===== src/rtl/intr_pkg.sv =====
// intr_pkg: shared FSM state type and cause-width helper for intr_ctrl
package intr_pkg;
  typedef enum logic [1:0] {IDLE, REQ, SERVICE} state_e;
  function automatic int cause_w(input int n);
    return (n > 1) ? $clog2(n) : 1;
  endfunction
endpackage


===== src/rtl/intr_edge_det.sv =====
// intr_edge_det: per-source rising-edge detector
// Defining INTR_SYNC_EN inserts a 2-flop synchronizer ahead of the history flop.
module intr_edge_det (
  input  logic clk,
  input  logic reset,
  input  logic src,
  output logic rise
);
  logic s, hist_q, hist_d;
`ifdef INTR_SYNC_EN
  logic [1:0] sync_q, sync_d;
  always_comb sync_d = {sync_q[0], src};
  always_ff @(posedge clk or negedge reset)
    if (!reset) sync_q <= '0;
    else sync_q <= sync_d;
  assign s = sync_q[1];
`else
  assign s = src;
`endif
  always_comb hist_d = s;
  // history resets low so a source already high at release yields one event
  always_ff @(posedge clk or negedge reset)
    if (!reset) hist_q <= 1'b0;
    else hist_q <= hist_d;
  assign rise = s & ~hist_q;
endmodule


===== src/rtl/intr_ctrl.sv =====
// intr_ctrl: edge-triggered interrupt controller, fixed priority (index 0 highest), no nesting
// Defining INTR_SYNC_EN adds a 2-flop input synchronizer per source.
module intr_ctrl
  import intr_pkg::*;
#(
  parameter int               N_SRC    = 4,
  parameter logic [N_SRC-1:0] MASK_RST = '0,
  localparam int              CAUSE_W  = cause_w(N_SRC)
) (
  input  logic               clk,
  input  logic               reset,
  input  logic [N_SRC-1:0]   irq_src,
  input  logic               mask_we,
  input  logic [N_SRC-1:0]   mask_wdata,
  input  logic               int_ack,
  input  logic               eret,
  output logic               int_req,
  output logic [CAUSE_W-1:0] int_cause,
  output logic [N_SRC-1:0]   pending,
  output logic [N_SRC-1:0]   mask,
  output logic               in_service
);
  state_e state_q, state_d;
  logic [CAUSE_W-1:0] cause_q, cause_d, enc;
  logic [N_SRC-1:0] pending_q, pending_d, mask_q, mask_d, rise, elig, clr;
  for (genvar g = 0; g < N_SRC; g++) begin : g_src
    intr_edge_det u_det (.clk(clk), .reset(reset), .src(irq_src[g]), .rise(rise[g]));
  end
  assign elig = pending_q & ~mask_q;
  always_comb begin
    enc = '0;
    for (int i = N_SRC - 1; i >= 0; i--) if (elig[i]) enc = CAUSE_W'(i);
  end
  // a new edge on the acknowledged source outranks the clear
  always_comb begin
    clr       = (state_q == REQ && int_ack) ? N_SRC'(1) << cause_q : '0;
    pending_d = (pending_q & ~clr) | rise;
    mask_d    = mask_we ? mask_wdata : mask_q;
  end
  always_comb begin
    state_d = state_q;
    cause_d = cause_q;
    case (state_q)
      IDLE: if (|elig) begin
        state_d = REQ;
        cause_d = enc;
      end
      REQ:     state_d = int_ack ? SERVICE : REQ;
      SERVICE: state_d = eret ? IDLE : SERVICE;
      default: state_d = IDLE;
    endcase
  end
  always_ff @(posedge clk or negedge reset)
    if (!reset) begin
      state_q   <= IDLE;
      cause_q   <= '0;
      pending_q <= '0;
      mask_q    <= MASK_RST;
    end else begin
      state_q   <= state_d;
      cause_q   <= cause_d;
      pending_q <= pending_d;
      mask_q    <= mask_d;
    end
  assign int_req    = state_q == REQ;
  assign in_service = state_q == SERVICE;
  assign int_cause  = cause_q;
  assign pending    = pending_q;
  assign mask       = mask_q;
endmodule

===== config.mk =====
export PLATFORM = ihp-sg13g2
export DESIGN_NAME = intr_ctrl
export DESIGN_NICKNAME = d
export VERILOG_FILES = /design/src/rtl/intr_pkg.sv /design/src/rtl/intr_edge_det.sv /design/src/rtl/intr_ctrl.sv
export SDC_FILE = /design/constraint.sdc
export NUM_CORES = 1
export LEC_CHECK = 0
export ABC_AREA = 1
export BUFFER_PORTS_ARGS = -buffer_cell sg13g2_buf_2
export CAP_MARGIN = 20
export CORE_AREA = 18 18 81 84
export CTS_BUF_LIST = sg13g2_buf_2 sg13g2_buf_4 sg13g2_buf_8
export DETAILED_ROUTE_END_ITERATION = 12
export DIE_AREA = 0 0 99 102
export HOLD_SLACK_MARGIN = 0.06
export SETUP_SLACK_MARGIN = 0.5
export SLEW_MARGIN = 20
export SYNTH_ARGS = -nofsm -noshare
export SYNTH_HDL_FRONTEND = slang
export SYNTH_SLANG_ARGS = --single-unit

===== constraint.sdc =====
create_clock -name clk -period 1.3 [get_ports clk]
set_input_delay 0.26 -clock clk [delete_from_list [all_inputs] [get_ports clk]]
set_output_delay 0.26 -clock clk [all_outputs]
set_load 0.02 [all_outputs]

==> results of run 1 <==
-- routing by layer --
| metal | GRT usage (%) | wire length, um | vias to the layer above |
|---|---|---|---|
| Metal5 | 0 | 0 | - |
| Metal4 | 0 | 128 | 0 |
| Metal3 | 6.280 | 1099 | 14 |
| Metal2 | 8.745 | 1248 | 240 |
| Metal1 | - | - | 317 |
-- Yosys cell counts (all sizes together) --
cell type	instances
nand2	19
dfrbpq	16
inv	12
o21ai	8
nand2b	6
nand3	4
nor2	4
nor3	2
a21oi	1
a22oi	1
-- how the worst max path moves through the flow --
stage / end / startpoint / depth (start not counted) / slack [ns]
after floorplan: pending[2]$_DFF_PN0_ / state_q[0]$_DFFE_PN0P_ / 5 / 0.57
after global placement: pending[0]$_DFF_PN0_ / int_ack / 4 / 0.50
after detailed placement: pending[0]$_DFF_PN0_ / int_ack / 4 / 0.48
after CTS: int_req / state_q[1]$_DFFE_PN0P_ / 3 / 0.42
after global routing: int_req / state_q[1]$_DFFE_PN0P_ / 3 / 0.37
final: int_req / state_q[1]$_DFFE_PN0P_ / 3 / 0.42
-- repair_timing --
action,in CTS,in global routing
pin swaps,2,4
resized for setup,10,16
setup buffers,3,4
endpoints found under the setup margin,4,12
-- power groups by stage --
stage	combinational [uW]	sequential [uW]	clock (uW)
2_1_floorplan	189	934	0
3_3_place_gp	377	901	0
3_5_place_dp	391	901	0
4_1_cts	483	908	183
5_1_grt	678	944	208
6_report	623	929	177
-- final cells by class --
class	count	area share, %
sequential	16	46.12
timing repair buffer	33	24.11
multi-input combinational	45	22.96
inverter	12	4.193
clock buffer	5	2.621
-- critical path: cells and delay by family, from the launching register on --
family	cells	cell delay (ns)
buffers and inverters	2	0.17
flip-flops	1	0.20
AND/OR/NAND/NOR	1	0.07
-- metrics by stage --
stage          util, %  power (uW)
6_report         43.17        1729
5_1_grt          43.17        1830
4_1_cts          39.59        1574
3_5_place_dp     36.47        1292
3_3_place_gp     36.47        1279
2_1_floorplan        -        1123
-- registers in the layout (all words and copies together), names as in the netlist --
register	cells
g_src.u_det.hist_q	4
int_cause	2
pending	4
state_q	2
mask	4
-- cells by family after synthesis --
kind of cell	Yosys count	share of synthesized area (%)
AOI/OAI and AO/OA	10	7.519
buffers and inverters	12	5.752
DFF	16	63.72
and+or+nand+nor	35	23.01
==> flow_summary.ini, run 1 <==
[run_status]
status = completed

[yosys]
yosysSeqAreaShare_pct = 63.72
synth_top_area_share_pct = 63.72
postSynthAreaPerCell_um2 = 16.85
synth.distinct_cells = 13
netlist_area_um2 = 1230
synthTopCellsByArea = dfrbpq_1 64%, nand2_1 11%, o21ai_1 5.9%, inv_1 4.9%, nand2b_1 4.4%
synth_top_area_cell = dfrbpq_1
yosysWarnings = 1
ys_ff_latch = 16
synthCells = 73
syn_nets = 86

[setup_path]
reg2reg_to = pending[2]$_DFF_PN0_
critPathMostFrequentCell = buf_8
cp_cell_sequence = buf_8 -> nor2_2 -> buf_8
end_kind = output pin
crit_path_max_incr_delay_ns = 0.20
cp.required_ns = 1.04
cp_slowest_cell = dfrbpq_2
crit_fanout = 2
startpoint_type = flip-flop
reg2regPathDepth = 6
r2r-start = state_q[1]$_DFFE_PN0P_
path_class = flip-flop to output pin
worst-r2r-setup-slack_ns = 0.44
worst-endpoint-arrival_ns = 0.62

[floorplan]
die_y_um = 102
core_area_um2 = 4010
fp.dieW_um = 99
io-pin-count = 25
die-area_um2 = 10100
tapCellCount = 0
rows = 17
initial_core_util_pct = 30.68

[timing]
slew_headroom_pct = 91.08
fmax_ghz = 1.136
totalNegativeSetupSlack_ns = 0
drv_fanout = 0
timing.hold.ws_ns = 0.1632
fin_skew_ns = 0.005815
worst_slack_ns = 0.4193
finalHoldViolCount = 0
slew_violations = 0
layout_min_cycle_time_ns = 0.8807
worstMarginPinSlew_ns = 0.2237
rsz0062_at_grt = true
fin_crit_sh_pct = 67.74
setup_viol = 0

[pwr]
p_switching_uw = 472.1
p_clk_share_pct = 10.2
p_sw_share_pct = 27.31
combPwrFrac_pct = 36.0
cellPowerDensity_nw_per_um2 = 998.7
p_int_uw = 1256
ir_drop_mv = 8.336
cellLeakagePower_uw = 0.1516
pwr-share-seq_pct = 53.7

[cells_and_area]
drive_above_1_share_pct = 44.14
final_cells = 111
final_net_count = 126
multi_input_area_um2 = 397.4
fillCellCount = 258
insertedDiodeCount = 0
finish.instance_area_um2 = 1731
area_delta_synth_final_pct = 40.71
regArea_um2 = 798.3
final_common_cell = buf_2
layout_common_cells = 22 x buf_2, 14 x nand2_1, 10 x inv_1

[drt]
drt_iter0_markers = 28
drt_pass1_iterations = 4
drc_errors = 0
detail_route.vias_per_cell = 5.144
drt-total-wl_mm = 2.476
dr_total_vias = 571
antenna_left = 0
wl_per_cell_um = 22.31

[placed_design]
place_ws_ns = 0.4807
place_congestion = 0.4933
placed_area_um2 = 1462
io_buffers = 24
place_inst = 99
hpwl_mm = 1.944

[run]
cap_viol_max_count = 0

[global_route]
antenna_found_initial = 0
overflow = 0
grt_max_degree = 9
track_usage_pct = 3.703
grt_pass1_vias = 572
grt_pass1_wl_mm = 3.751

[clock_tree]
cts_tree = built
cts_hold_buf = 0
numCtsBuffers = 5
clock_sinks = 16
cts-root-buf = buf_2
cts_max_level = 2
path_clk_slew_ns = 0.05
clockBufferDepth = 2
clock_latency_ns = 0.19

[hold_path]
hold_class = input port to flip-flop
min_to = g_src[2].u_det.hist_q$_DFF_PN0_
holdPathStages = 1
hold_start = irq_src[2]
Power figures use the tool's default switching activity.
==> inputs of run 2 (changes only) <==
- clock period: 1.3 -> 0.8 ns (I/O delays scaled with it)
==> flow_summary.ini, run 2 (same netlist as run 1, synthesis figures left out) <==
[cells_and_area]
final_common_cell = buf_2
final_net_count = 130
insertedDiodeCount = 0
area_delta_synth_final_pct = 55.46
fillCellCount = 250
layout_common_cells = 23 x buf_2, 15 x nand2_1, 13 x buf_8
drive_above_1_share_pct = 53.39

[global_route]
grt_max_degree = 9
track_usage_pct = 3.734
grt_pass1_vias = 613
overflow = 0
grt_pass1_wl_mm = 3.916
antenna_found_initial = 0

[clock_tree]
cts_hold_buf = 0
clock_sinks = 16
cts_max_level = 2
path_clk_slew_ns = 0.05
clock_latency_ns = 0.19
cts_tree = built
clockBufferDepth = 2
numCtsBuffers = 5
cts-root-buf = buf_2

[run_status]
status = completed

[hold_path]
min_to = g_src[0].u_det.hist_q$_DFF_PN0_
hold_class = input port to flip-flop
holdPathStages = 1
hold_start = irq_src[0]

[setup_path]
reg2regPathDepth = 5
worst-endpoint-arrival_ns = 0.62
reg2reg_to = pending[2]$_DFF_PN0_
crit_fanout = 3
path_class = flip-flop to output pin
end_kind = output pin
startpoint_type = flip-flop
r2r-start = state_q[0]$_DFFE_PN0P_
cp.required_ns = 0.64
worst-r2r-setup-slack_ns = 0.06

[floorplan]
die_y_um = 102
rows = 17
core_area_um2 = 4010
initial_core_util_pct = 30.68
die-area_um2 = 10100
fp.dieW_um = 99
tapCellCount = 0
io-pin-count = 25

[placed_design]
place_congestion = 0.4800
place_ws_ns = 0.05695
io_buffers = 24
hpwl_mm = 1.873

[drt]
drt_pass1_iterations = 2
antenna_left = 0
detail_route.vias_per_cell = 4.746
dr_total_vias = 560
drc_errors = 0
drt_iter0_markers = 28
wl_per_cell_um = 21.12
drt-total-wl_mm = 2.492

[timing]
worst_slack_ns = 0.02498
fin_skew_ns = 0.01114
worstMarginPinSlew_ns = 0.1162
finalHoldViolCount = 0
slew_headroom_pct = 95.36
setup_viol = 0
drv_fanout = 0
rsz0062_at_grt = true
timing.hold.ws_ns = 0.06467
fmax_ghz = 1.290
slew_violations = 0
fin_crit_sh_pct = 96.88
layout_min_cycle_time_ns = 0.7750

[pwr]
p_total_uw = 2933
cellPowerDensity_nw_per_um2 = 1534
cellLeakagePower_uw = 0.1451
ir_drop_mv = 11.24

[run]
cap_viol_max_count = 0
run 2: cell count changes in the layout (fill, tap and decap cells not counted), sizes merged:
cell / delta
buf: +7
run 2: layout make-up:
type / count / area, um2 / share of cell area [%]
timing repair buffer: 37 / 546.1 / 28.56
inverter: 12 / 83.46 / 4.364
sequential: 16 / 805.6 / 42.13
clock buffer: 8 / 72.58 / 3.795
multi-input combinational: 45 / 404.6 / 21.16
run 2: worst max path at each step:
stage                      startpoint                  endpoint  slack [ns]
6_report       state_q[1]$_DFFE_PN0P_                in_service        0.02
3_5_place_dp   state_q[0]$_DFFE_PN0P_      pending[2]$_DFF_PN0_        0.06
3_3_place_gp   state_q[0]$_DFFE_PN0P_      pending[3]$_DFF_PN0_        0.07
2_1_floorplan  state_q[0]$_DFFE_PN0P_      pending[2]$_DFF_PN0_        0.08
4_1_cts        state_q[0]$_DFFE_PN0P_  int_cause[0]$_DFFE_PN0P_        0.02
5_1_grt        state_q[0]$_DFFE_PN0P_      pending[2]$_DFF_PN0_       -0.03
run 2: critical path, stage by stage, from the launching register on:
cell and delay [ns]:
dfrbpq_2 0.21, inv_2 0.04, nor2_1 0.07, buf_2 0.12
run 2: report_power, final:
part	total [uW]	switching, uW	internal [uW]
Clock	372	177	195
Combinational	1050	472	578
Sequential	1510	144	1370
run 2: metal layers:
metal	vias up	global-route usage, %	wire (um)
Metal1	329	-	-
Metal2	223	9.215	1447
Metal3	8	5.909	1005
Metal4	0	0.1410	39
Metal5	-	0	0
run 2: through the flow:
step	cells	util, %	setup TNS, ns	instance area (um2)
3_5_place_dp	99	37.33	0	1497
4_1_cts	115	45.07	0	1807
3_3_place_gp	99	37.33	0	1497
2_1_floorplan	73	-	0	1261
6_report	118	47.69	0	1912
5_1_grt	118	47.69	-0.09406	1912
run 2: timing repair:
item / 4_1_cts / 5_1_grt
hold endpoints to repair: 0 / 4
resized for setup: 17 / 10
pin swaps: 6 / 3
endpoints found under the setup margin: 39 / 24
setup buffers: 8 / 3
==> inputs of run 3 (changes only) <==
==> constraint.sdc (replaced) <==
create_clock -name clk -period 0.8 [get_ports clk]
set_input_delay 0.08 -clock clk [delete_from_list [all_inputs] [get_ports clk]]
set_output_delay 0.08 -clock clk [all_outputs]
set_load 0.02 [all_outputs]
==> flow_summary.ini, run 3 (same netlist as run 1, synthesis figures left out) <==
[setup_path]
cp_cell_sequence = inv_4 -> nor2_2 -> nand3_1 -> o21ai_1 -> nand2_1
path_delay_family = simple AND/OR/NAND/NOR gates
end_kind = flip-flop
crit_fanout = 4
cp_num_buf_inv = 1
worst-endpoint-arrival_ns = 0.81
startpoint_type = flip-flop
cp.required_ns = 0.87
path_class = flip-flop to flip-flop
cp_slowest_cell = dfrbpq_2
crit_path_max_incr_delay_ns = 0.22

[global_route]
top_usage_layer = Metal2
track_usage_pct = 3.849
grt_max_degree = 9
gr-usage-metal4_pct = 0
metal2_usage_pct = 9.967
grt_pass1_vias = 625
grt_pass1_wl_mm = 3.974
antenna_found_initial = 0
grt_use_metal3_pct = 5.834
overflow = 0

[run_status]
violations = negative hold slack
status = complete, but fails checks

[run]
cap_viol_max_count = 0

[drt]
dr_total_vias = 562
drt-total-wl_mm = 2.532
antenna_left = 0
drc_errors = 0
drt_iter0_markers = 28
detail_route.vias_per_cell = 4.723
drt_pass1_iterations = 4
wl_per_cell_um = 21.28

[timing]
slew_violations = 0
timing.hold.ws_ns = -0.01265
finalHoldViolCount = 4
slew_headroom_pct = 94.35
worst_slack_ns = 0.06401
worstMarginPinSlew_ns = 0.1417
layout_min_cycle_time_ns = 0.7360
fin_crit_sh_pct = 92.00
setup_viol = 0
fin_skew_ns = 0.006321
drv_fanout = 0
fmax_ghz = 1.359
totalNegativeSetupSlack_ns = 0
rsz0062_at_grt = true

[cells_and_area]
insertedDiodeCount = 0
final_net_count = 131
area_delta_synth_final_pct = 55.75
final_common_cell = buf_2
drive_above_1_share_pct = 56.30
layout_common_cells = 27 x buf_2, 11 x dfrbpq_2, 10 x nand2_1

[placed_design]
place_ws_ns = 0.05868
place_congestion = 0.4892
io_buffers = 24
hpwl_mm = 1.883

[clock_tree]
numCtsBuffers = 5
cts_max_level = 2
cts-root-buf = buf_2
clock_latency_ns = 0.18
path_clk_slew_ns = 0.06
clockBufferDepth = 2
cts_tree = built
clock_sinks = 16

[floorplan]
fp.dieW_um = 99
die_y_um = 102
rows = 17
io-pin-count = 25
tapCellCount = 0
initial_core_util_pct = 30.68
core_area_um2 = 4010
die-area_um2 = 10100

[hold_path]
hold_class = input port to flip-flop

[pwr]
cellLeakagePower_uw = 0.1467
ir_drop_mv = 10.81
cellPowerDensity_nw_per_um2 = 1505
-- run 3: cell types whose count changed in the layout (fill, tap and decap cells not counted), sizes merged --
cell	before	now
buf	45	46
-- run 3: worst paths after layout --
| kind | cells past startpoint | endpoint | from | slack (ns) |
|---|---|---|---|---|
| min in group asynchronous | 1 | g_src[0].u_det.hist_q$_DFF_PN0_ | reset | 0.06 |
| hold / removal | 1 | g_src[1].u_det.hist_q$_DFF_PN0_ | irq_src[1] | -0.01 |
| hold reg to reg | 2 | pending[1]$_DFF_PN0_ | g_src[1].u_det.hist_q$_DFF_PN0_ | 0.31 |
| setup reg to reg | 5 | pending[2]$_DFF_PN0_ | state_q[0]$_DFFE_PN0P_ | 0.06 |
| max in group asynchronous | 2 | mask[0]$_DFFE_PN0P_ | reset | 0.54 |
| setup / recovery | 5 | pending[2]$_DFF_PN0_ | state_q[0]$_DFFE_PN0P_ | 0.06 |
-- run 3: power breakdown --
part           switching (uW)  internal, uW  total, uW
clock network             181           195        376
logic                     473           519        993
registers                 151          1360       1510
total                     805          2080       2880
-- run 3: repair_timing --
item | in CTS | in global routing
endpoints found under the setup margin | 31 | 24
endpoints found under the hold margin | 9 | 10
setup buffers | 11 | 1
gates resized for setup | 18 | 13
cloned | 0 | 0
pin swaps | 12 | 2
-- run 3: layout make-up --
| cell class | instances | area (um2) |
|---|---|---|
| Clock buffer | 8 | 72.58 |
| Inverter | 12 | 90.72 |
| Multi-Input combinational cell | 45 | 415.5 |
| Fill cell | 241 | 2094 |
| Timing Repair Buffer | 38 | 533.4 |
| Sequential cell | 16 | 803.8 |
-- run 3: per-stage QoR --
stage / hold WS (ns) / cell area [um2] / std cells / utilization (%) / power, uW
floorplan: 0.1122 / 1261 / 73 / - / 1874
global placement: 0.1790 / 1495 / 99 / 37.29 / 2124
detailed placement: 0.1801 / 1495 / 99 / 37.29 / 2153
CTS: -0.01830 / 1811 / 118 / 45.16 / 2822
global route: -0.04092 / 1916 / 119 / 47.78 / 3041
finish: -0.01265 / 1916 / 119 / 47.78 / 2883
-- run 3: layer usage --
layer   share of wire [%]  routed length (um)
Metal5                  0                   0
Metal4                1.6                  40
Metal3                 41                1045
Metal2                 57                1446
